This run uses the IHP SG13G2 PDK with a modified .lib file. The gates' delay, capacitance and power values were changed, so the results differ from those of the original IHP SG13G2. The other PDK files (.lef, .gds, wire RC) are unchanged.

===== src/rtl/coproc_uart_bridge_if.sv =====
// Bundles the UART byte streams and the coprocessor port into one interface.
// The bridge connects through the slave modport.
// The environment driving it connects through the master modport.
`timescale 1ns/1ps
interface coproc_uart_bridge_if;
    logic [7:0]   rx_data;
    logic         rx_valid;
    logic [7:0]   tx_data;
    logic         tx_valid;
    logic         tx_ready;
    logic [127:0] cp_din;
    logic         cp_din_valid;
    logic [4:0]   cp_control;
    logic [127:0] cp_dout;
    logic         busy;
    logic         rx_dropped;

    modport slave (
        input  rx_data, rx_valid, tx_ready, cp_dout,
        output tx_data, tx_valid, cp_din, cp_din_valid, cp_control, busy, rx_dropped
    );

    modport master (
        output rx_data, rx_valid, tx_ready, cp_dout,
        input  tx_data, tx_valid, cp_din, cp_din_valid, cp_control, busy, rx_dropped
    );
endinterface


===== src/rtl/coproc_uart_bridge.sv =====
// UART-to-coprocessor bridge.
// A WRITE header (bit7=1) is followed by 16 payload bytes. The bytes are
// assembled little-endian into cp_din and issued with a one-cycle strobe.
// A READ header (bits7:6=01) captures cp_dout and streams it back to the
// transmitter as 16 bytes, least significant byte first.
`timescale 1ns/1ps
module coproc_uart_bridge (
    input  logic                      clk,
    input  logic                      rst,
    coproc_uart_bridge_if.slave       bus
);
    typedef enum logic [2:0] {
        S_IDLE,
        S_RECV,
        S_ISSUE,
        S_CAPTURE,
        S_SEND
    } state_t;

    state_t       state_q;
    logic [3:0]   cnt_q;
    logic [3:0]   cnt_d;
    logic [127:0] cp_din_q;
    logic [4:0]   cp_control_q;
    logic         cp_din_valid_q;
    logic [127:0] txbuf_q;
    logic [7:0]   tx_data_q;
    logic         tx_valid_q;
    logic         busy_q;
    logic         rx_dropped_q;
    logic         tx_fire;

    // Byte index for the next payload or transmit byte; wraps 15 -> 0 naturally.
    assign cnt_d   = cnt_q + 4'd1;
    assign tx_fire = tx_valid_q & bus.tx_ready;

    // Command FSM; all outputs are registered here.
    always_ff @(posedge clk) begin
        if (rst) begin
            state_q        <= S_IDLE;
            cnt_q          <= 4'd0;
            cp_din_q       <= '0;
            cp_control_q   <= 5'd0;
            cp_din_valid_q <= 1'b0;
            txbuf_q        <= '0;
            tx_data_q      <= 8'd0;
            tx_valid_q     <= 1'b0;
            busy_q         <= 1'b0;
            rx_dropped_q   <= 1'b0;
        end else begin
            cp_din_valid_q <= 1'b0;
            case (state_q)
                S_IDLE: begin
                    if (bus.rx_valid) begin
                        if (bus.rx_data[7]) begin
                            cp_control_q <= bus.rx_data[4:0];
                            cnt_q        <= 4'd0;
                            state_q      <= S_RECV;
                            busy_q       <= 1'b1;
                        end else if (bus.rx_data[6]) begin
                            cp_control_q <= bus.rx_data[4:0];
                            state_q      <= S_CAPTURE;
                            busy_q       <= 1'b1;
                        end
                        // Headers with bits7:6 = 00 are silently ignored.
                    end
                end
                S_RECV: begin
                    // No timeout: a partial payload waits here indefinitely.
                    if (bus.rx_valid) begin
                        cp_din_q[{cnt_q, 3'b000} +: 8] <= bus.rx_data;
                        cnt_q <= cnt_d;
                        if (cnt_q == 4'd15) begin
                            state_q        <= S_ISSUE;
                            cp_din_valid_q <= 1'b1;
                        end
                    end
                end
                S_ISSUE: begin
                    state_q <= S_IDLE;
                    busy_q  <= 1'b0;
                end
                S_CAPTURE: begin
                    // cp_control has been stable for this whole cycle.
                    // The coprocessor result is therefore settled.
                    txbuf_q    <= bus.cp_dout;
                    tx_data_q  <= bus.cp_dout[7:0];
                    tx_valid_q <= 1'b1;
                    cnt_q      <= 4'd0;
                    state_q    <= S_SEND;
                end
                S_SEND: begin
                    if (tx_fire) begin
                        cnt_q <= cnt_d;
                        if (cnt_q == 4'd15) begin
                            tx_valid_q <= 1'b0;
                            state_q    <= S_IDLE;
                            busy_q     <= 1'b0;
                        end else begin
                            tx_data_q <= txbuf_q[{cnt_d, 3'b000} +: 8];
                        end
                    end
                end
                default: begin
                    state_q    <= S_IDLE;
                    busy_q     <= 1'b0;
                    tx_valid_q <= 1'b0;
                end
            endcase

            // Bytes arriving while the bridge cannot accept them are lost.
            // Record the loss until the next reset.
            if (bus.rx_valid &&
                (state_q == S_ISSUE || state_q == S_CAPTURE || state_q == S_SEND)) begin
                rx_dropped_q <= 1'b1;
            end
        end
    end

    assign bus.cp_din       = cp_din_q;
    assign bus.cp_control   = cp_control_q;
    assign bus.cp_din_valid = cp_din_valid_q;
    assign bus.tx_data      = tx_data_q;
    assign bus.tx_valid     = tx_valid_q;
    assign bus.busy         = busy_q;
    assign bus.rx_dropped   = rx_dropped_q;

endmodule


===== src/flat_wrapper.sv =====
// flat-port wrapper written by rule: the top's interface ports become plain ports
module coproc_uart_bridge_flat 
  (clk, rst, bus_rx_data, bus_rx_valid, bus_tx_ready, bus_cp_dout, bus_tx_data, bus_tx_valid, bus_cp_din, bus_cp_din_valid, bus_cp_control, bus_busy, bus_rx_dropped);
  coproc_uart_bridge_if bus_i ();
  input  logic clk;
  input  logic rst;
  input wire logic [$bits(bus_i.rx_data)-1:0] bus_rx_data;
  input wire logic [$bits(bus_i.rx_valid)-1:0] bus_rx_valid;
  input wire logic [$bits(bus_i.tx_ready)-1:0] bus_tx_ready;
  input wire logic [$bits(bus_i.cp_dout)-1:0] bus_cp_dout;
  output wire logic [$bits(bus_i.tx_data)-1:0] bus_tx_data;
  output wire logic [$bits(bus_i.tx_valid)-1:0] bus_tx_valid;
  output wire logic [$bits(bus_i.cp_din)-1:0] bus_cp_din;
  output wire logic [$bits(bus_i.cp_din_valid)-1:0] bus_cp_din_valid;
  output wire logic [$bits(bus_i.cp_control)-1:0] bus_cp_control;
  output wire logic [$bits(bus_i.busy)-1:0] bus_busy;
  output wire logic [$bits(bus_i.rx_dropped)-1:0] bus_rx_dropped;
  assign bus_i.rx_data = bus_rx_data;
  assign bus_i.rx_valid = bus_rx_valid;
  assign bus_i.tx_ready = bus_tx_ready;
  assign bus_i.cp_dout = bus_cp_dout;
  assign bus_tx_data = bus_i.tx_data;
  assign bus_tx_valid = bus_i.tx_valid;
  assign bus_cp_din = bus_i.cp_din;
  assign bus_cp_din_valid = bus_i.cp_din_valid;
  assign bus_cp_control = bus_i.cp_control;
  assign bus_busy = bus_i.busy;
  assign bus_rx_dropped = bus_i.rx_dropped;
  coproc_uart_bridge u_core (.clk(clk), .rst(rst), .bus(bus_i));
endmodule

===== config.mk =====
export PLATFORM = ihp-sg13g2
export DESIGN_NAME = coproc_uart_bridge_flat
export DESIGN_NICKNAME = d
export VERILOG_FILES = /design/src/rtl/coproc_uart_bridge_if.sv /design/src/rtl/coproc_uart_bridge.sv /design/src/flat_wrapper.sv
export SDC_FILE = /design/constraint.sdc
export NUM_CORES = 1
export LEC_CHECK = 0
export ABC_AREA = 0
export BUFFER_PORTS_ARGS = -buffer_cell sg13g2_buf_2
export CELL_PAD_IN_SITES_DETAIL_PLACEMENT = 0
export CELL_PAD_IN_SITES_GLOBAL_PLACEMENT = 1
export CORE_MARGIN = 22
export CORE_UTILIZATION = 30
export DETAILED_ROUTE_END_ITERATION = 16
export GPL_TIMING_DRIVEN = 0
export LIB_FILES = /design/modified/sg13g2_stdcell_typ_1p20V_25C.lib
export PLACE_DENSITY_LB_ADDON = 0.08
export SLEW_MARGIN = 20
export SYNTH_ARGS = -nofsm -noshare
export SYNTH_HDL_FRONTEND = slang
export SYNTH_SLANG_ARGS = --single-unit

===== constraint.sdc =====
create_clock -name clk -period 1.24 [get_ports clk]
set_input_delay 0.186 -clock clk [delete_from_list [all_inputs] [get_ports clk]]
set_output_delay 0.186 -clock clk [all_outputs]
set_load 0.01 [all_outputs]

===== ihp-sg13g2_excerpts/config.mk =====
# Excerpt of ihp-sg13g2/config.mk
# A value set with ?= is a default, which the design's own settings replace.
export DONT_USE_CELLS += \
sg13g2_lgcp_1 \
sg13g2_sighold \
sg13g2_slgcp_1 \
sg13g2_dfrbp_2
export CORE_MARGIN ?= 17.5
export PLACE_DENSITY ?= 0.65
export MIN_ROUTING_LAYER    ?= Metal2
export MAX_ROUTING_LAYER    ?= Metal5

===== ihp-sg13g2_excerpts/tech.lef =====
# Excerpt of ihp-sg13g2/lef/sg13g2_tech.lef
LAYER Metal2
  TYPE ROUTING ;
  DIRECTION VERTICAL ;
  PITCH 0.48 ;
  WIDTH 0.20 ;
END Metal2
LAYER Metal3
  TYPE ROUTING ;
  DIRECTION HORIZONTAL ;
  PITCH 0.42 ;
  WIDTH 0.20 ;
END Metal3
LAYER Metal4
  TYPE ROUTING ;
  DIRECTION VERTICAL ;
  PITCH 0.48 ;
  WIDTH 0.20 ;
END Metal4
LAYER Metal5
  TYPE ROUTING ;
  DIRECTION HORIZONTAL ;
  PITCH 0.42 ;
  WIDTH 0.20 ;
END Metal5
# Excerpt of ihp-sg13g2/lef/sg13g2_stdcell.lef
SITE CoreSite
  CLASS CORE ;
  SIZE 0.48 BY 3.78 ;
END CoreSite

===== ihp-sg13g2_excerpts/setRC.tcl =====
# Excerpt of ihp-sg13g2/setRC.tcl
# kohm/um and pF/um, for estimates until the routed wires are extracted.
set_layer_rc -layer Metal2 -resistance 2.53519E-03 -capacitance 1.69121E-04
set_layer_rc -layer Metal3 -resistance 1.54329E-03 -capacitance 1.82832E-04
set_layer_rc -layer Metal4 -resistance 6.31424E-04 -capacitance 1.66454E-04
set_layer_rc -layer Metal5 -resistance 6.84051E-04 -capacitance 8.57431E-05
set_wire_rc -signal -resistance 2.07259E-03 -capacitance 1.73072E-04
set_wire_rc -clock -resistance 2.48603E-03 -capacitance 1.44812E-04

===== ihp-sg13g2_excerpts/modified/cells.lib =====
/* modified .lib: these are not the original PDK's values */
/* An excerpt, not the whole library; the values are the modified ones that the flow read. It holds,
   for a selection of cell families, the type with the most total area after synthesis of run 1. It
   also covers part of the worst setup path after synthesis of run 1. Delay tables are given for
   some arcs of that path, cut to the rows and columns near its slews and loads. The other tables
   are samples, cut to their first index points. Everything else is left out. */
/* /design/modified/sg13g2_stdcell_typ_1p20V_25C.lib (modified) */
library (sg13g2_stdcell_typ_1p20V_25C) {
  delay_model : table_lookup;
  capacitive_load_unit (1,pf);
  leakage_power_unit : "1pW";
  time_unit : "1ns";
  voltage_unit : "1V";
  nom_voltage : 1.2;
  power_lut_template (POWER_7x7ds1) {
    variable_1 : input_transition_time;
    variable_2 : total_output_net_capacitance;
  }
  lu_table_template (TIMING_DELAY_7x7ds1) {
    variable_1 : input_net_transition;
    variable_2 : total_output_net_capacitance;
  }
  power_lut_template (passive_POWER_7x1ds1) {
    variable_1 : input_transition_time;
  }
  cell (sg13g2_a21oi_1) {
    area : 9.072;
    cell_leakage_power : 52.6594;
    pin (Y) {
      direction : "output";
      function : "!((A1*A2)+B1)";
      max_capacitance : 0.3;
      timing () {
        related_pin : "A2";
        timing_sense : negative_unate;
        timing_type : combinational;
        cell_rise (TIMING_DELAY_7x7ds1) {
          index_1 ("0.0186, 0.0966");
          index_2 ("0.001, 0.0234");
          values ( \
            "0.0582422, 0.197638", \
            "0.088112, 0.232815" \
          );
        }
      }
      internal_power () {
        related_pin : "B1";
        rise_power (POWER_7x7ds1) {
          index_1 ("0.0186, 0.0966, 0.174");
          index_2 ("0.001, 0.0234");
          values ( \
            "0.0030426, 0.00364966", \
            "0.00296195, 0.00331201", \
            "0.00317088, 0.00320815" \
          );
        }
      }
    }
    pin (A1) {
      direction : "input";
      capacitance : 0.00232072;
      rise_capacitance : 0.00229916;
      fall_capacitance : 0.00234228;
    }
    pin (A2) {
      direction : "input";
      capacitance : 0.00234811;
      rise_capacitance : 0.00238378;
      fall_capacitance : 0.00231243;
    }
    pin (B1) {
      direction : "input";
      capacitance : 0.00221628;
      rise_capacitance : 0.00227058;
      fall_capacitance : 0.002162;
    }
  }
  cell (sg13g2_and2_1) {
    area : 9.072;
    cell_leakage_power : 100.455;
    pin (X) {
      direction : "output";
      function : "(A*B)";
      max_capacitance : 0.3;
      timing () {
        related_pin : "A";
        timing_sense : positive_unate;
        timing_type : combinational;
        cell_rise (TIMING_DELAY_7x7ds1) {
          index_1 ("0.0186, 0.0966");
          index_2 ("0.001, 0.0234, 0.039");
          values ( \
            "0.0636456, 0.129679, 0.171634", \
            "0.0945477, 0.161515, 0.203397" \
          );
        }
      }
    }
    pin (A) {
      direction : "input";
      capacitance : 0.00193235;
      rise_capacitance : 0.00193372;
      fall_capacitance : 0.00193096;
    }
    pin (B) {
      direction : "input";
      capacitance : 0.00192745;
      rise_capacitance : 0.00196802;
      fall_capacitance : 0.00188688;
    }
  }
  cell (sg13g2_buf_1) {
    area : 7.2576;
    cell_leakage_power : 50.7458;
    pin (X) {
      direction : "output";
      function : "A";
      max_capacitance : 0.3;
      timing () {
        related_pin : "A";
        timing_sense : positive_unate;
        timing_type : combinational;
        cell_fall (TIMING_DELAY_7x7ds1) {
          index_1 ("0.0186, 0.0966");
          index_2 ("0.001, 0.0234");
          values ( \
            "0.0521713, 0.106812", \
            "0.0846265, 0.140715" \
          );
        }
      }
    }
    pin (A) {
      direction : "input";
      capacitance : 0.00178808;
      rise_capacitance : 0.00181126;
      fall_capacitance : 0.0017649;
    }
  }
  cell (sg13g2_buf_4) {
    area : 14.5152;
    pin (X) {
      direction : "output";
      function : "A";
      max_capacitance : 1.2;
      timing () {
        related_pin : "A";
        timing_sense : positive_unate;
        timing_type : combinational;
        cell_fall (TIMING_DELAY_7x7ds1) {
          index_1 ("0.0186, 0.0966, 0.174");
          index_2 ("0.001, 0.0936");
          values ( \
            "0.0618202, 0.12538", \
            "0.0988466, 0.163404", \
            "0.12328, 0.189903" \
          );
        }
      }
    }
    pin (A) {
      direction : "input";
      capacitance : 0.0029247;
      rise_capacitance : 0.00304877;
      fall_capacitance : 0.00280064;
    }
  }
  cell (sg13g2_dfrbpq_1) {
    area : 48.9888;
    cell_leakage_power : 444.149;
    pin (Q) {
      direction : "output";
      function : "IQ";
      max_capacitance : 0.3;
      timing () {
        related_pin : "CLK";
        timing_sense : non_unate;
        timing_type : rising_edge;
        cell_fall (TIMING_DELAY_7x7ds1) {
          index_1 ("0.0186, 0.0966, 0.174");
          index_2 ("0.001, 0.0234");
          values ( \
            "0.143485, 0.19448", \
            "0.178461, 0.229573", \
            "0.201975, 0.25306" \
          );
        }
      }
    }
    pin (CLK) {
      direction : "input";
      capacitance : 0.00243732;
      rise_capacitance : 0.00261303;
      fall_capacitance : 0.00223232;
      internal_power () {
        rise_power (passive_POWER_7x1ds1) {
          index_1 ("0.0186, 0.0966");
          values ( \
            "0.00994212, 0.00959445" \
          );
        }
      }
    }
    pin (D) {
      direction : "input";
      capacitance : 0.00124927;
      rise_capacitance : 0.00124039;
      fall_capacitance : 0.00125815;
    }
    pin (RESET_B) {
      direction : "input";
      capacitance : 0.00447626;
      rise_capacitance : 0.004485;
      fall_capacitance : 0.00446897;
    }
    ff (IQ,IQN) {
      clear : "RESET_B'";
      clocked_on : "CLK";
      next_state : "D";
    }
  }
  cell (sg13g2_inv_1) {
    area : 5.4432;
    cell_leakage_power : 32.1316;
    pin (Y) {
      direction : "output";
      function : "!(A)";
      max_capacitance : 0.3;
      timing () {
        related_pin : "A";
        timing_sense : negative_unate;
        timing_type : combinational;
        cell_rise (TIMING_DELAY_7x7ds1) {
          index_1 ("0.0186, 0.0966");
          index_2 ("0.001, 0.0234, 0.039");
          values ( \
            "0.0160405, 0.0662196, 0.0999469", \
            "0.0310701, 0.0993556, 0.134427" \
          );
        }
      }
    }
    pin (A) {
      direction : "input";
      capacitance : 0.00212191;
      rise_capacitance : 0.00216021;
      fall_capacitance : 0.00208363;
    }
  }
  cell (sg13g2_mux4_1) {
    area : 38.1024;
    cell_leakage_power : 390.579;
    pin (X) {
      direction : "output";
      function : "(A0*(!S0*!S1))+(A1*(S0*!S1))+(A2*(!S0*S1))+(A3*(S0*S1))";
      max_capacitance : 0.3;
      timing () {
        related_pin : "A0";
        timing_sense : positive_unate;
        timing_type : combinational;
        cell_rise (TIMING_DELAY_7x7ds1) {
          index_1 ("0.0186, 0.0966");
          index_2 ("0.001, 0.0234, 0.039");
          values ( \
            "0.127868, 0.201973, 0.243792", \
            "0.158515, 0.232745, 0.27458" \
          );
        }
      }
    }
    pin (A0) {
      direction : "input";
      capacitance : 0.00236504;
      rise_capacitance : 0.002402;
      fall_capacitance : 0.00232808;
    }
    pin (A1) {
      direction : "input";
      capacitance : 0.00234578;
      rise_capacitance : 0.00238047;
      fall_capacitance : 0.0023111;
    }
    pin (A2) {
      direction : "input";
      capacitance : 0.00236389;
      rise_capacitance : 0.00239938;
      fall_capacitance : 0.0023284;
    }
    pin (A3) {
      direction : "input";
      capacitance : 0.00241639;
      rise_capacitance : 0.00245088;
      fall_capacitance : 0.00238189;
    }
    pin (S0) {
      direction : "input";
      capacitance : 0.00701146;
      rise_capacitance : 0.00835606;
      fall_capacitance : 0.00566687;
    }
    pin (S1) {
      direction : "input";
      capacitance : 0.00426534;
      rise_capacitance : 0.0043123;
      fall_capacitance : 0.00421838;
    }
  }
  cell (sg13g2_nand2_1) {
    area : 7.2576;
    cell_leakage_power : 72.3086;
    pin (Y) {
      direction : "output";
      function : "!(A*B)";
      max_capacitance : 0.3;
      timing () {
        related_pin : "A";
        timing_sense : negative_unate;
        timing_type : combinational;
        cell_rise (TIMING_DELAY_7x7ds1) {
          index_1 ("0.0186, 0.0966, 0.174");
          index_2 ("0.001, 0.0234");
          values ( \
            "0.0190831, 0.0729627", \
            "0.0367127, 0.108791", \
            "0.0455106, 0.137179" \
          );
        }
      }
      internal_power () {
        related_pin : "B";
        rise_power (POWER_7x7ds1) {
          index_1 ("0.0186, 0.0966");
          index_2 ("0.001, 0.0234, 0.039");
          values ( \
            "0.00143861, 0.00154742, 0.00152922", \
            "0.00132611, 0.00144703, 0.00145086" \
          );
        }
      }
    }
    pin (A) {
      direction : "input";
      capacitance : 0.00242418;
      rise_capacitance : 0.00245922;
      fall_capacitance : 0.00238914;
    }
    pin (B) {
      direction : "input";
      capacitance : 0.00250162;
      rise_capacitance : 0.00260067;
      fall_capacitance : 0.00240257;
    }
  }
  cell (sg13g2_nor2_1) {
    area : 7.2576;
    cell_leakage_power : 43.1202;
    pin (Y) {
      direction : "output";
      function : "!(A+B)";
      max_capacitance : 0.3;
      timing () {
        related_pin : "A";
        timing_sense : negative_unate;
        timing_type : combinational;
        cell_rise (TIMING_DELAY_7x7ds1) {
          index_1 ("0.0186, 0.0966");
          index_2 ("0.001, 0.0234");
          values ( \
            "0.049079, 0.202313", \
            "0.0767644, 0.238727" \
          );
        }
      }
    }
    pin (A) {
      direction : "input";
      capacitance : 0.00234132;
      rise_capacitance : 0.00231938;
      fall_capacitance : 0.00236327;
    }
    pin (B) {
      direction : "input";
      capacitance : 0.00224768;
      rise_capacitance : 0.00230443;
      fall_capacitance : 0.00219091;
    }
  }
  cell (sg13g2_o21ai_1) {
    area : 9.072;
    cell_leakage_power : 72.1848;
    pin (Y) {
      direction : "output";
      function : "!((A1+A2)*B1)";
      max_capacitance : 0.3;
      timing () {
        related_pin : "A2";
        timing_sense : negative_unate;
        timing_type : combinational;
        cell_rise (TIMING_DELAY_7x7ds1) {
          index_1 ("0.0186, 0.0966, 0.174");
          index_2 ("0.001, 0.0234, 0.039");
          values ( \
            "0.0625777, 0.231509, 0.346398", \
            "0.0940502, 0.269631, 0.384896", \
            "0.11614, 0.306871, 0.422604" \
          );
        }
      }
    }
    pin (A1) {
      direction : "input";
      capacitance : 0.00249495;
      rise_capacitance : 0.00256349;
      fall_capacitance : 0.0024264;
    }
    pin (A2) {
      direction : "input";
      capacitance : 0.00247204;
      rise_capacitance : 0.00261038;
      fall_capacitance : 0.00233371;
    }
    pin (B1) {
      direction : "input";
      capacitance : 0.00237513;
      rise_capacitance : 0.00244172;
      fall_capacitance : 0.00230853;
    }
  }
  cell (sg13g2_or2_1) {
    area : 9.072;
    cell_leakage_power : 76.9797;
    pin (X) {
      direction : "output";
      function : "(A+B)";
      max_capacitance : 0.3;
    }
    pin (A) {
      direction : "input";
      capacitance : 0.00182687;
      rise_capacitance : 0.00181988;
      fall_capacitance : 0.00183386;
    }
    pin (B) {
      direction : "input";
      capacitance : 0.00169987;
      rise_capacitance : 0.00173823;
      fall_capacitance : 0.0016615;
    }
  }
  cell (sg13g2_or4_1) {
    area : 14.5152;
    pin (X) {
      direction : "output";
      function : "(A+B+C+D)";
      max_capacitance : 0.3;
      timing () {
        related_pin : "C";
        timing_sense : positive_unate;
        timing_type : combinational;
        cell_fall (TIMING_DELAY_7x7ds1) {
          index_1 ("0.0186, 0.0966");
          index_2 ("0.001, 0.0234, 0.039");
          values ( \
            "0.234396, 0.356557, 0.415488", \
            "0.27053, 0.393592, 0.452283" \
          );
        }
      }
    }
    pin (A) {
      direction : "input";
      capacitance : 0.00191501;
      rise_capacitance : 0.00192475;
      fall_capacitance : 0.00190526;
    }
    pin (B) {
      direction : "input";
      capacitance : 0.00184789;
      rise_capacitance : 0.00187387;
      fall_capacitance : 0.00182192;
    }
    pin (C) {
      direction : "input";
      capacitance : 0.00182365;
      rise_capacitance : 0.00186137;
      fall_capacitance : 0.00178593;
    }
    pin (D) {
      direction : "input";
      capacitance : 0.00176289;
      rise_capacitance : 0.00184006;
      fall_capacitance : 0.00168573;
    }
  }
  cell (sg13g2_tiehi) {
    area : 7.2576;
    cell_leakage_power : 48.1949;
    pin (L_HI) {
      direction : "output";
      function : "1";
    }
  }
  cell (sg13g2_xnor2_1) {
    area : 14.5152;
    cell_leakage_power : 120.756;
    pin (Y) {
      direction : "output";
      function : "!(A^B)";
      max_capacitance : 0.3;
      timing () {
        related_pin : "A";
        timing_sense : non_unate;
        timing_type : combinational;
        cell_rise (TIMING_DELAY_7x7ds1) {
          index_1 ("0.0186, 0.0966");
          index_2 ("0.001, 0.0234, 0.039");
          values ( \
            "0.0495005, 0.169638, 0.251476", \
            "0.0745634, 0.198911, 0.28108" \
          );
        }
      }
    }
    pin (A) {
      direction : "input";
      capacitance : 0.00466609;
      rise_capacitance : 0.00469363;
      fall_capacitance : 0.00463854;
    }
    pin (B) {
      direction : "input";
      capacitance : 0.0042233;
      rise_capacitance : 0.00424098;
      fall_capacitance : 0.00420562;
    }
  }
}

# results with the modified .lib
; After elaboration in Yosys (flattened, before gate mapping)
; Cells that the tools add are included.
[op_classes]
n_addsub = 2
n_eq_ne = 13
shift = 3
muxes = 27
bitwise_logic = 5
n_reduce_logical = 17
[ops]
columns = cell, count
row1 = $bwmux 128, 1
row2 = $shift 8x9->128 const A, 1
row3 = $shiftx 128x8->8, 1
row4 = $shiftx 8x9->128, 1
row5 = $mux 3, 7
row6 = $mux 4, 4
row7 = $mux 8, 2
row8 = $pmux 4 s4, 1
row9 = $pmux 8 s2, 1
row10 = $pmux 3 s4, 1
row11 = $mux 5, 2
row12 = $reduce_and 5->1, 2
row13 = $neg 7->9, 1
row14 = $reduce_and 3->1, 3
row15 = $ne 2x2->1 const B, 4
row16 = $eq 3x2->1 const B, 2
row17 = $mux 1, 6
row18 = $ne 2x1->1 const B, 3
row19 = $pmux 1 s3, 2
row20 = $reduce_and 6->1, 1
row21 = $reduce_or 3->1, 2
row22 = $add 4x1->4 const B, 1
row23 = $eq 4x4->1 const B, 1
row24 = $not 1->1, 4
row25 = 11 further kinds, 13
[word_totals]
output_inout_bits = 145
ff_bits = 280
elab_cells = 77
inputBits = 140

; Depth between registers and ports, before layout
; Gate-level depths: netlist of run 1.
[logic_depth]
depth_word = 5
ltp_mapped = 9
mapped_depth_nobuf = 5

; Worst setup path before layout of run 1
; No wires, ideal clock.
[synth_timing]
path_kind = register to register
from = register u_core.state_q[1]
to = register u_core.tx_data_q[5] (netlist: u_core.bus.tx_data[5])
path_slack_ps = 124
arrival_time_ps = 997
n_path_buf = 3
setup_ps = 119
required_ps = 1121
period_less_slack_ps = 1116
stages_incl_launch_ff = 9
cell_sequence = dfrbpq_1 -> buf_16 -> or2_1 -> buf_4 -> or4_1 -> buf_1 -> a21oi_1 -> o21ai_1 -> o21ai_1
[synth_between]
elab_chain_len = 3
elab_cells_between_ends = 7
classes_between = 4 x eq/ne / 1 x mux / 2 x reduce/logical
[synth_lines]
columns = item, line
row1 = start: declaration, coproc_uart_bridge.sv:20  ; state_t state_q;
row2 = start signal: assignment, coproc_uart_bridge.sv:40  ; state_q <= S_IDLE;
row3 = start signal: assignment, coproc_uart_bridge.sv:58  ; state_q <= S_RECV;
row4 = start signal: assignment, coproc_uart_bridge.sv:62  ; state_q <= S_CAPTURE;
row5 = $eq 3x3->1 or $eq 3x2->1 (tied branches), coproc_uart_bridge.sv:52  ; case (state_q)
row6 = $ne 2x2->1 (no line) (tied with other cells), n/a
row7 = $reduce_and 3->1 (no line), n/a
row8 = end signal: assignment, coproc_uart_bridge.sv:87  ; tx_data_q <= bus.cp_dout[7:0];
row9 = end signal: assignment, coproc_uart_bridge.sv:100  ; tx_data_q <= txbuf_q[{cnt_d, 3'b000} +: 8];
row10 = end: declaration, coproc_uart_bridge.sv:27  ; logic [7:0] tx_data_q;
; Parallel ways exist; a longest one is shown, timed or not.
; A chain may end at the register's enable or synchronous reset.

; Worst setup path in the final report of run 1
[layout_timing]
from = register u_core.cnt_q[0]
to = register u_core.tx_data_q[0] (netlist: u_core.bus.tx_data[0])
[layout_between]
elab_chain_len = 5
elab_cells_between_ends = 8
classes_between = 1 x add/sub / 2 x eq/ne / 1 x shift / 3 x mux / 1 x reduce/logical
[layout_lines]
columns = item, line
row1 = start: declaration, coproc_uart_bridge.sv:21  ; logic [3:0] cnt_q;
row2 = start signal: assignment, coproc_uart_bridge.sv:72  ; cnt_q <= cnt_d;
row3 = start signal: assignment, coproc_uart_bridge.sv:94  ; cnt_q <= cnt_d;
row4 = $add 4x1->4, coproc_uart_bridge.sv:34  ; assign cnt_d = cnt_q + 4'd1;
row5 = $shiftx 128x8->8, coproc_uart_bridge.sv:100
row6 = $mux 8, coproc_uart_bridge.sv:95  ; if (cnt_q == 4'd15) begin
row7 = $mux 8, coproc_uart_bridge.sv:93  ; if (tx_fire) begin
row8 = $pmux 8 s2, coproc_uart_bridge.sv:52
; Parallel ways exist; a longest one is shown, timed or not. The select of a mux whose other input is x is not followed.

; Use of the excerpt's cells after synthesis of run 1
[synth_cell_usage]
columns = cell_type, count, area_um2
row1 = dfrbpq_1, 280, 13716.9
row2 = nand2_1, 450, 3265.9
row3 = a21oi_1, 259, 2349.6
row4 = mux4_1, 24, 914.5
row5 = buf_1, 88, 638.7
row6 = nor2_1, 40, 290.3
row7 = o21ai_1, 17, 154.2
row8 = and2_1, 13, 117.9
row9 = or2_1, 7, 63.5
row10 = buf_4, 4, 58.1
row11 = inv_1, 7, 38.1
row12 = or4_1, 2, 29.0
row13 = xnor2_1, 2, 29.0
row14 = tiehi, 1, 7.3
row15 = other types (22), 249, 2829.7
row16 = total, 1443, 24502.8

; Worst setup path after synthesis of run 1, arc by arc
; No wires, ideal clock.
[synth_launch]
path_kind = register to register
launch_clock_arrival_ns = 0.0000
[synth_path_arcs]
columns = cell_type, pins, edge_in_out, input_slew_ns, fanout, load_cap_pF, arc_delay_ns, t_out_ns
row1 = dfrbpq_1, CLK -> Q, rise -> fall, 0.0000, 1, 0.0132, 0.1630, 0.1630
row2 = buf_16, A -> X, fall -> fall, 0.0461, 10, 0.0213, 0.0790, 0.2420
row3 = or2_1, B -> X, fall -> fall, 0.0207, 1, 0.0028, 0.1299, 0.3719
row4 = buf_4, A -> X, fall -> fall, 0.0386, 5, 0.0122, 0.0790, 0.4509
row5 = or4_1, C -> X, fall -> fall, 0.0249, 1, 0.0018, 0.2415, 0.6924
row6 = buf_1, A -> X, fall -> fall, 0.0538, 6, 0.0143, 0.0997, 0.7921
row7 = a21oi_1, A2 -> Y, fall -> rise, 0.0534, 1, 0.0024, 0.0807, 0.8728
row8 = o21ai_1, B1 -> Y, rise -> fall, 0.0586, 1, 0.0023, 0.0507, 0.9235
row9 = o21ai_1, A2 -> Y, fall -> rise, 0.0407, 1, 0.0012, 0.0733, 0.9968
[synth_path_end]
arrival_time_ns = 0.9968
required_ns = 1.1213
path_slack_ns = 0.1245

# results with the modified .lib
==> results of run 1 <==
## sequential cells by signal, summed over array words and instances (netlist names)
name,cells
u_core.bus.tx_data,8
u_core.bus.cp_din,128
u_core.bus.tx_valid,1
u_core.bus.busy,1
u_core.bus.cp_din_valid,1
u_core.bus.rx_dropped,1
u_core.cnt_q,4
u_core.state_q,3
u_core.txbuf_q,128
u_core.bus.cp_control,5
## layer usage
| metal | vias to the layer above | routed length, microns | part of all wire | global-route usage |
|---|---|---|---|---|
| Metal4 | 0 | 1120 | 0.015 | 0 |
| Metal3 | 134 | 33940 | 0.45 | 0.1441 |
| Metal5 | - | 0 | 0 | 0 |
| Metal1 | 6344 | - | - | - |
| Metal2 | 5582 | 40790 | 0.54 | 0.2222 |
## stage by stage
step | worst slack, ns | total power, mW | TNS (ns)
global placement | -0.3735 | 12.02 | -27.60
finish | 0.02935 | 22.84 | 0
detailed placement | -0.8545 | 12.08 | -108.40
floorplan | 0.1245 | 11.60 | 0
global route | -0.05685 | 23.40 | -0.5109
CTS | -0.01119 | 22.87 | -0.02278
## power groups by stage
stage / sequential [mW] / combinational [mW] / clock, mW
after floorplan: 11.2 / 0.406 / 0
after global placement: 11.2 / 0.821 / 0
after detailed placement: 11.2 / 0.887 / 0
after CTS: 11.1 / 0.992 / 10.8
after global routing: 11.1 / 1.17 / 11.1
final: 11.1 / 1.07 / 10.7
## cell families after synthesis
logic type / count (synthesis) / synth area share
AND/OR/NAND/NOR: 642 / 0.2056
AO/OA/AOI/OAI: 318 / 0.1234
flip-flops: 280 / 0.5598
buffers and inverters: 150 / 0.05324
multiplexers: 49 / 0.05583
XOR/XNOR: 3 / 0.001777
other: 1 / 0.0002962
## critical path: cells and delay by family (launching register included)
family | cells | cell delay [ns]
AO/OA/AOI/OAI | 2 | 0.23
buffers and inverters | 4 | 0.27
flip-flops | 1 | 0.18
multiplexers | 2 | 0.41
## cells in the final DEF (no fill, tap or decap), types with 49 or more instances in the layout
master / synthesis / final
nand2_1: 450 / 404
tiehi: 1 / 280
buf_8: 5 / 52
buf_1: 88 / 119
a21oi_2: 8 / 50
nand2_2: 3 / 49
dfrbpq_1: 280 / 275
buf_2: 44 / 334
nand3_1: 84 / 84
a21oi_1: 259 / 217
buf_16: 1 / 75
## area by class of cell
cell class / instances / share of cell area
Buffer: 131 / 0.05367
Clock buffer: 49 / 0.06409
Inverter: 8 / 0.001413
Multi-Input combinational cell: 1012 / 0.2872
Sequential cell: 280 / 0.3958
Tie cell: 280 / 0.05859
Timing Repair Buffer: 427 / 0.1393
## final timing paths
| path | from | end | slack [ns] |
|---|---|---|---|
| max reg2reg | u_core.cnt_q[0] | u_core.bus.tx_data[0] | 0.03 |
| min reg2reg | u_core.bus.rx_dropped | u_core.bus.rx_dropped | 0.26 |
| min | bus_cp_dout[47] | u_core.txbuf_q[47] | 0.09 |
| max | u_core.cnt_q[0] | u_core.bus.tx_data[0] | 0.03 |
## what timing repair did
item	CTS	global route
setup endpoints to repair	274	262
resized for setup	240	164
setup buffers	34	26
pin swaps	20	32
==> results.py, run 1 <==
metrics = {
    "setup_path": {
        "cp.arrival_ns": 1.35,
        "path_cells": "buf_8 > buf_16 > buf_16 > buf_16 > mux4_1 > mux2_2 > a22oi_1 > o21ai_1",
        "critPathKind": "reg2reg",
        "startpoint_type": "flop",
        "cpPeakStageDelay_ns": 0.23,
        "cpMaxStageDelayCell": "mux4_1",
        "crit_fanout": 8,
        "path_common_cell": "buf_16",
        "reg2regPathDepth": 8,
        "end_kind": "flop",
        "cp.required_ns": 1.37,
    },
    "synth": {
        "netlist_instances": 1443,
        "syn_area_per_cell_sq_um": 16.98,
        "netlist_area_sq_um": 24500,
        "synthFlopType": "dfrbpq_1",
        "yosysMostFrequentCell": "nand2_1",
        "yosysTopAreaCell": "dfrbpq_1",
        "ys.warnings.count": 1,
        "synth.yosys.seq_area_share": 0.5598,
        "synth_cell_types": 36,
        "synth_top_cell_area_share": 0.5598,
        "synthTopCellsByArea": "dfrbpq_1, nand2_1, a21oi_1",
        "synth_common_cells": "nand2_1, dfrbpq_1, a21oi_1",
        "ys_ff_latch": 280,
    },
    "power": {
        "p_seq_frac": 0.487,
        "clock_power_share": 0.467,
        "combPwrFrac": 0.047,
        "p_sw_frac": 0.1385,
        "switching_power_mw": 3.164,
        "ir_worst_vdd_uv": 17950,
        "p_int_mw": 19.67,
        "p_leak_nw": 2476,
        "p_per_area_nw_per_um2": 658.6,
    },
    "detailed_routing": {
        "drc": 0,
        "dr.pass1.iters": 4,
        "routed_wl_mm": 75.85,
        "wl_per_cell_microns": 34.68,
        "via_count": 12060,
        "viasPerCell": 5.514,
        "drtIter0Drc": 511,
        "antenna_left": 0,
    },
    "sta": {
        "clock_skew_ns": 0.006781,
        "setup-violations-final": 0,
        "finalMaxSlewViolations": 0,
        "holdWs_ns": 0.09289,
        "period_needed_ns": 1.211,
        "hold_viol_final": 0,
        "layout_worst_path_cycle_share": 0.9763,
        "tightest_slew_ns": 0.3749,
        "drv_fanout": 0,
        "rsz0062_at_grt": "yes",
        "fmax_mhz": 826.0,
        "slew_headroom": 0.8505,
    },
    "place": {
        "dpl.hpwl_mm": 59.95,
        "io_buffers": 275,
        "dp.cells": 2091,
        "postPlaceCellArea_sq_um": 29710,
        "place_congestion": 0.5374,
    },
    "cts": {
        "cts_root_buf": "buf_16",
        "cts_hold_buf": 0,
        "cts_made_buffers": 44,
        "clk_latency_ns": 0.25,
        "cts_buffer_depth": 3,
        "clk_transition_reported_paths_ns": 0.03,
        "numClockSinks": 280,
        "h-tree-depth": 3,
        "cts_tree": "done",
    },
    "floorplanning": {
        "rows": 75,
        "core-area_sq_um": 80970,
        "dieArea_sq_um": 108800,
        "die_h_microns": 329.8,
        "start_util": 0.3026,
        "io_pins": 285,
        "taps": 0,
        "die_w_microns": 329.8,
    },
    "layout": {
        "fin_area_sq_um": 34680,
        "drive_gt1_frac": 0.2844,
        "nets": 2324,
        "stdcell_count": 2187,
        "area_growth_pct": 41.54,
        "fillers": 5018,
        "seq_area_sq_um": 13730,
        "final_util": 0.4283,
        "diodes": 0,
        "multi_input_area_sq_um": 9961,
    },
    "global_routing": {
        "antenna_found_initial": 0,
        "grt_start_max_net_pins": 11,
        "grt_pass1_vias": 12883,
        "grt_overflow_total": 0,
        "grt_use_total": 0.08961,
        "grt_pass1_wl_mm": 105.8,
    },
    "min_path": {
        "holdPathStages": 3,
        "hold_class": "in2reg",
    },
    "flow_run": {
        "drv_cap": 0,
    },
    "status": {
        "outcome": "finished clean",
    },
}
(Power assumes the default switching activity.)
==> run 2: changes to the inputs <==
--- a/config.mk
+++ b/config.mk
@@ -14,7 +14,8 @@
 export DETAILED_ROUTE_END_ITERATION = 16
 export GPL_TIMING_DRIVEN = 0
 export LIB_FILES = /design/modified/sg13g2_stdcell_typ_1p20V_25C.lib
-export PLACE_DENSITY_LB_ADDON = 0.08
+export PLACE_DENSITY = 0.63
+export SETUP_SLACK_MARGIN = 0.1
 export SLEW_MARGIN = 20
 export SYNTH_ARGS = -nofsm -noshare
 export SYNTH_HDL_FRONTEND = slang
==> constraint.sdc (replaced) <==
create_clock -name clk -period 1.2 [get_ports clk]
set_input_delay 0.18 -clock clk [delete_from_list [all_inputs] [get_ports clk]]
set_output_delay 0.18 -clock clk [all_outputs]
set_load 0.01 [all_outputs]
# results with the modified .lib
==> run 2 against run 1 <==
Net effect: the flow now finishes with violations (setup timing); worst setup slack lost 0.23 ns; total power grew 4.3%; cell area grew 11%; register-to-register slack lost 0.23 ns; routed wire length grew 2.6%; largest cell class unchanged; highest routed layer unchanged.
==> results.py, run 2 (synthesis results as in run 1) <==
metrics = {
    "status": {
        "outcome": "finished with violations",
        "failed_checks": "setup timing",
    },
    "global_routing": {
        "grt_use_total": 0.09019,
        "grt_start_max_net_pins": 11,
        "grt_overflow_total": 0,
        "antenna_found_initial": 0,
        "busiest_layer": "Metal2",
        "grt_pass1_vias": 13106,
        "metal4_usage": 0.0007123,
        "use_metal2": 0.2170,
        "grt_pass1_wl_mm": 107.5,
        "metal3_usage": 0.1498,
    },
    "setup_path": {
        "startpoint_type": "flop",
        "cp.required_ns": 1.34,
        "cpMaxStageDelayCell": "mux4_1",
        "crit_fanout": 8,
        "critPathKind": "reg2reg",
        "crit_buf_inv": 6,
        "path_cells": "buf_8 > buf_16 > buf_2 > buf_16 > buf_16 > buf_16 > mux4_1 > mux2_2 > a22oi_1 > o21ai_1",
        "path_common_cell": "buf_16",
        "ff2ff_setup_slack_ns": -0.20,
        "cp.arrival_ns": 1.54,
        "cpPeakStageDelay_ns": 0.22,
        "critical-path-top-delay-family": "buffers and inverters",
        "end_kind": "flop",
    },
    "sta": {
        "fin_ws_ns": -0.2000,
        "period_needed_ns": 1.400,
        "hold_viol_final": 0,
        "layout_worst_path_cycle_share": 1.167,
        "tightest_slew_ns": 0.3523,
        "setup-violations-final": 131,
        "tns_ns": -4.817,
        "fmax_mhz": 714.3,
        "drv_fanout": 0,
        "clock_skew_ns": 0.007753,
        "slew_headroom": 0.8595,
        "rsz0062_at_grt": "yes",
        "finalMaxSlewViolations": 0,
    },
    "layout": {
        "diodes": 0,
        "fillers": 4758,
        "final_common_cell": "buf_2",
        "fin_area_sq_um": 38370,
        "area_growth_pct": 56.60,
        "mostFrequentLayoutCells": "buf_2, tiehi, dfrbpq_1, nand2_2, a21oi_2",
        "nets": 2378,
        "drive_gt1_frac": 0.4529,
    },
    "power": {
        "switching_power_mw": 3.362,
        "p_per_area_nw_per_um2": 621.0,
        "combPwrFrac": 0.055,
        "p_int_mw": 20.46,
        "p_seq_frac": 0.482,
        "p_leak_nw": 2326,
        "clock_power_share": 0.463,
        "ir_worst_vdd_uv": 12330,
        "p_sw_frac": 0.1411,
    },
    "detailed_routing": {
        "dr.pass1.iters": 4,
        "routed_wl_mm": 77.79,
        "drtIter0Drc": 581,
        "viasPerCell": 5.556,
        "antenna_left": 0,
        "dr_wl_metal3_mm": 35.74,
        "drc": 0,
        "metal4WireLength_mm": 1.195,
        "wl_per_cell_microns": 34.71,
        "wl_metal2_mm": 40.85,
        "via_count": 12452,
    },
    "floorplanning": {
        "taps": 0,
        "die_h_microns": 329.8,
        "core-area_sq_um": 80970,
        "start_util": 0.3026,
        "die_w_microns": 329.8,
        "rows": 75,
        "io_pins": 285,
        "dieArea_sq_um": 108800,
    },
    "min_path": {
        "hold_class": "in2reg",
    },
    "cts": {
        "h-tree-depth": 3,
        "cts_made_buffers": 44,
        "cts_tree": "done",
        "clk_transition_reported_paths_ns": 0.03,
        "cts_buffer_depth": 3,
        "cts_hold_buf": 0,
        "cts_root_buf": "buf_16",
        "clk_latency_ns": 0.26,
        "numClockSinks": 280,
    },
    "place": {
        "place_congestion": 0.5521,
        "postPlaceCellArea_sq_um": 29710,
        "io_buffers": 275,
        "dpl.hpwl_mm": 60.08,
    },
    "flow_run": {
        "drv_cap": 0,
    },
}
-- run 2: cell count changes in the layout (fill, tap and decap cells not counted), moves of 26 or more --
cell | previous run | this run
nand2_2 | 49 | 236
nand2_1 | 404 | 217
buf_16 | 75 | 111
a21oi_2 | 50 | 220
buf_8 | 52 | 78
a21oi_1 | 217 | 47
-- run 2: final timing paths --
kind                                             start                     end  cells past startpoint
worst max-delay path                   u_core.cnt_q[0]   u_core.bus.tx_data[2]                     10
worst min-delay path                   bus_cp_dout[17]      u_core.txbuf_q[17]                      3
worst max register to register         u_core.cnt_q[0]   u_core.bus.tx_data[2]                     10
worst min register to register  u_core.bus.cp_din[125]  u_core.bus.cp_din[125]                      2
-- run 2: power by group through the flow --
stage / combinational (mW) / sequential, mW / clock, mW
after floorplan: 0.420 / 11.6 / 0
after global placement: 0.842 / 11.6 / 0
after detailed placement: 0.914 / 11.6 / 0
after CTS: 1.17 / 11.5 / 11.1
after global routing: 1.41 / 11.5 / 11.4
final: 1.31 / 11.5 / 11.0
-- run 2: cell type report --
type	count	area, sq um	share of cell area
Multi-Input combinational cell	1012	11610	0.3025
Clock buffer	49	2223	0.05792
Buffer	142	2807	0.07315
Inverter	8	48.99	0.001277
Sequential cell	280	13720	0.3575
Timing Repair Buffer	470	5935	0.1547
Tie cell	280	2032	0.05296
-- run 2: layer usage --
layer | vias up | share of wire
Metal1 | 6456 | -
Metal2 | 5821 | 0.53
Metal3 | 175 | 0.46
Metal4 | 0 | 0.015
Metal5 | - | 0
-- run 2: worst register-to-register path, delay by kind of cell, from the launching register on --
family,cells,stage delay (ns)
buf+inv,6,0.45
mux,2,0.39
flops,1,0.17
compound gates,2,0.28
-- run 2: what timing repair did --
action                     CTS  global route
resized for setup          570           316
hold endpoints to repair     0             0
pin swaps                  183           193
setup endpoints to repair  280           274
setup buffers               62            39
-- run 2: metrics by stage --
stage	hold slack, ns	util	std cells	setup WS (ns)	power [mW]
global placement	0.2472	0.3586	1997	-0.4024	12.41
global route	0.04950	0.4739	2241	-0.2704	24.34
detailed placement	0.2620	0.3669	2090	-0.9228	12.49
CTS	0.04563	0.4458	2201	-0.1305	23.75
finish	0.08570	0.4739	2241	-0.2000	23.83
floorplan	0.2527	-	1722	0.1016	11.99
==> run 3: changes to the inputs <==
--- a/config.mk
+++ b/config.mk
@@ -14,9 +14,10 @@
 export DETAILED_ROUTE_END_ITERATION = 16
 export GPL_TIMING_DRIVEN = 0
 export LIB_FILES = /design/modified/sg13g2_stdcell_typ_1p20V_25C.lib
-export PLACE_DENSITY = 0.63
+export PLACE_DENSITY_LB_ADDON = 0.05
 export SETUP_SLACK_MARGIN = 0.1
 export SLEW_MARGIN = 20
 export SYNTH_ARGS = -nofsm -noshare
 export SYNTH_HDL_FRONTEND = slang
 export SYNTH_SLANG_ARGS = --single-unit
+export TNS_END_PERCENT = 10
# results with the modified .lib
==> run 3 against run 2 <==
Net effect: the run still ends with setup timing unresolved; sequential power barely moved; global-route usage rose by 0.083 points; clock skew barely moved; largest cell class unchanged; clock-buffer cell count did not move; sequential cell count did not move; non-clock buffer count fell by 37; total power fell by 0.61%; register-to-register slack improved by 0.07 ns; utilization fell by 3.1 points.
==> results.py, run 3 (synthesis results as in run 1) <==
metrics = {
    "sta": {
        "rsz0062_at_grt": "yes",
        "tightest_slew_ns": 0.3196,
        "drv_fanout": 0,
        "clock_skew_ns": 0.008061,
        "holdWs_ns": 0.08588,
        "layout_worst_path_cycle_share": 1.111,
        "period_needed_ns": 1.333,
        "hold_viol_final": 0,
        "finalMaxSlewViolations": 0,
        "fmax_mhz": 749.9,
        "slew_headroom": 0.8725,
        "setup-violations-final": 50,
        "fin_ws_ns": -0.1335,
    },
    "power": {
        "combPwrFrac": 0.050,
        "p_seq_frac": 0.485,
        "switching_power_mw": 3.298,
        "p_int_mw": 20.38,
        "clock_power_share": 0.465,
        "p_leak_nw": 2415,
        "p_per_area_nw_per_um2": 659.8,
        "ir_worst_vdd_uv": 14540,
        "p_sw_frac": 0.1393,
    },
    "layout": {
        "diodes": 0,
        "stdcell_count": 2204,
        "drive_gt1_frac": 0.3262,
        "final_util": 0.4433,
        "final_common_cell": "nand2_1",
        "nets": 2341,
        "mostFrequentLayoutCells": "nand2_1, buf_2, tiehi, dfrbpq_1, a21oi_1",
        "area_growth_pct": 46.48,
        "fin_area_sq_um": 35890,
    },
    "cts": {
        "cts_root_buf": "buf_16",
        "cts_tree": "done",
        "numClockSinks": 280,
        "cts_made_buffers": 44,
        "h-tree-depth": 3,
        "clk_latency_ns": 0.26,
        "clk_transition_reported_paths_ns": 0.03,
        "cts_buffer_depth": 3,
    },
    "place": {
        "postPlaceCellArea_sq_um": 29720,
        "place_ws_ns": -0.8555,
        "dpl.hpwl_mm": 60.32,
        "place_congestion": 0.5270,
        "io_buffers": 275,
        "dp.cells": 2092,
    },
    "setup_path": {
        "cpMaxStageDelayCell": "dfrbpq_1",
        "crit_fanout": 3,
        "crit_buf_inv": 9,
        "critPathKind": "reg2reg",
        "cp.required_ns": 1.34,
        "critical-path-top-delay-family": "buffers and inverters",
        "path_common_cell": "buf_1",
        "end_kind": "flop",
        "startpoint_type": "flop",
        "cpPeakStageDelay_ns": 0.17,
        "path_cells": "buf_8 > buf_16 > nand3_1 > xnor2_1 > buf_1 > buf_1 > buf_1 > buf_1 > buf_1 > buf_1 > buf_1 > and4_1 > a21o_1 > o21ai_1",
        "cp.arrival_ns": 1.47,
    },
    "global_routing": {
        "grt_overflow_total": 0,
        "antenna_found_initial": 0,
        "use_metal2": 0.2256,
        "grt_pass1_wl_mm": 107.2,
        "metal3_usage": 0.1449,
        "grt_use_total": 0.09102,
        "grt_start_max_net_pins": 9,
        "metal4_usage": 0.002097,
        "grt_pass1_vias": 12989,
        "busiest_layer": "Metal2",
    },
    "detailed_routing": {
        "drtIter0Drc": 457,
        "dr.pass1.iters": 4,
        "viasPerCell": 5.482,
        "wl_per_cell_microns": 34.86,
        "drc": 0,
        "via_count": 12083,
        "routed_wl_mm": 76.83,
        "antenna_left": 0,
    },
    "floorplanning": {
        "taps": 0,
        "rows": 75,
        "die_w_microns": 329.8,
        "core-area_sq_um": 80970,
        "start_util": 0.3026,
        "io_pins": 285,
        "dieArea_sq_um": 108800,
        "die_h_microns": 329.8,
    },
    "min_path": {
        "hold_class": "in2reg",
    },
    "status": {
        "failed_checks": "setup timing",
        "outcome": "finished with violations",
    },
    "flow_run": {
        "drv_cap": 0,
    },
}
## run 3: final cells by class
cell class	count	area, sq um
clock buffer	49	2223
buffer	142	2283
inverter	8	50.80
timing repair buffer	433	5229
sequential	280	13720
multi-input combinational	1012	10360
tie	280	2032
fill	4977	45080
## run 3: worst min-delay path, stage by stage
cell     delay (ns)
buf_2          0.06
nand2_2        0.02
a21oi_2        0.04
## run 3: timing repair
| item | CTS | global route |
|---|---|---|
| endpoints found under the setup margin | 279 | 275 |
| hold buffers | 0 | 0 |
| setup buffers | 50 | 13 |
| resized for setup | 409 | 131 |
| pin swaps | 105 | 55 |
## run 3: power groups by stage
stage | clock [mW] | sequential [mW] | combinational (mW)
2_1_floorplan | 0 | 11.6 | 0.420
3_3_place_gp | 0 | 11.6 | 0.851
3_5_place_dp | 0 | 11.6 | 0.922
4_1_cts | 11.1 | 11.5 | 1.13
5_1_grt | 11.5 | 11.5 | 1.28
6_report | 11.0 | 11.5 | 1.18
## run 3: per-layer routing
metal	routed length (microns)	vias to the layer above
Metal1	-	6367
Metal2	41540	5581
Metal3	33600	133
Metal4	1677	2
Metal5	12	-
## run 3: path summary, 6_finish.rpt
| check | start | end | slack [ns] | depth (start not counted) |
|---|---|---|---|---|
| worst max-delay path | u_core.cnt_q[0] | u_core.bus.tx_data[4] | -0.13 | 14 |
| worst min-delay path | bus_cp_dout[88] | u_core.txbuf_q[88] | 0.09 | 3 |
| worst max register to register | u_core.cnt_q[0] | u_core.bus.tx_data[4] | -0.13 | 14 |
| worst min register to register | u_core.bus.tx_data[4] | u_core.bus.tx_data[4] | 0.26 | 2 |
## run 3: metrics by stage
step / total power, mW / TNS [ns]
after floorplan: 11.99 / 0
after global placement: 12.42 / -40.75
after detailed placement: 12.49 / -123.89
after CTS: 23.73 / -2.886
after global routing: 24.24 / -15.48
final: 23.68 / -1.854
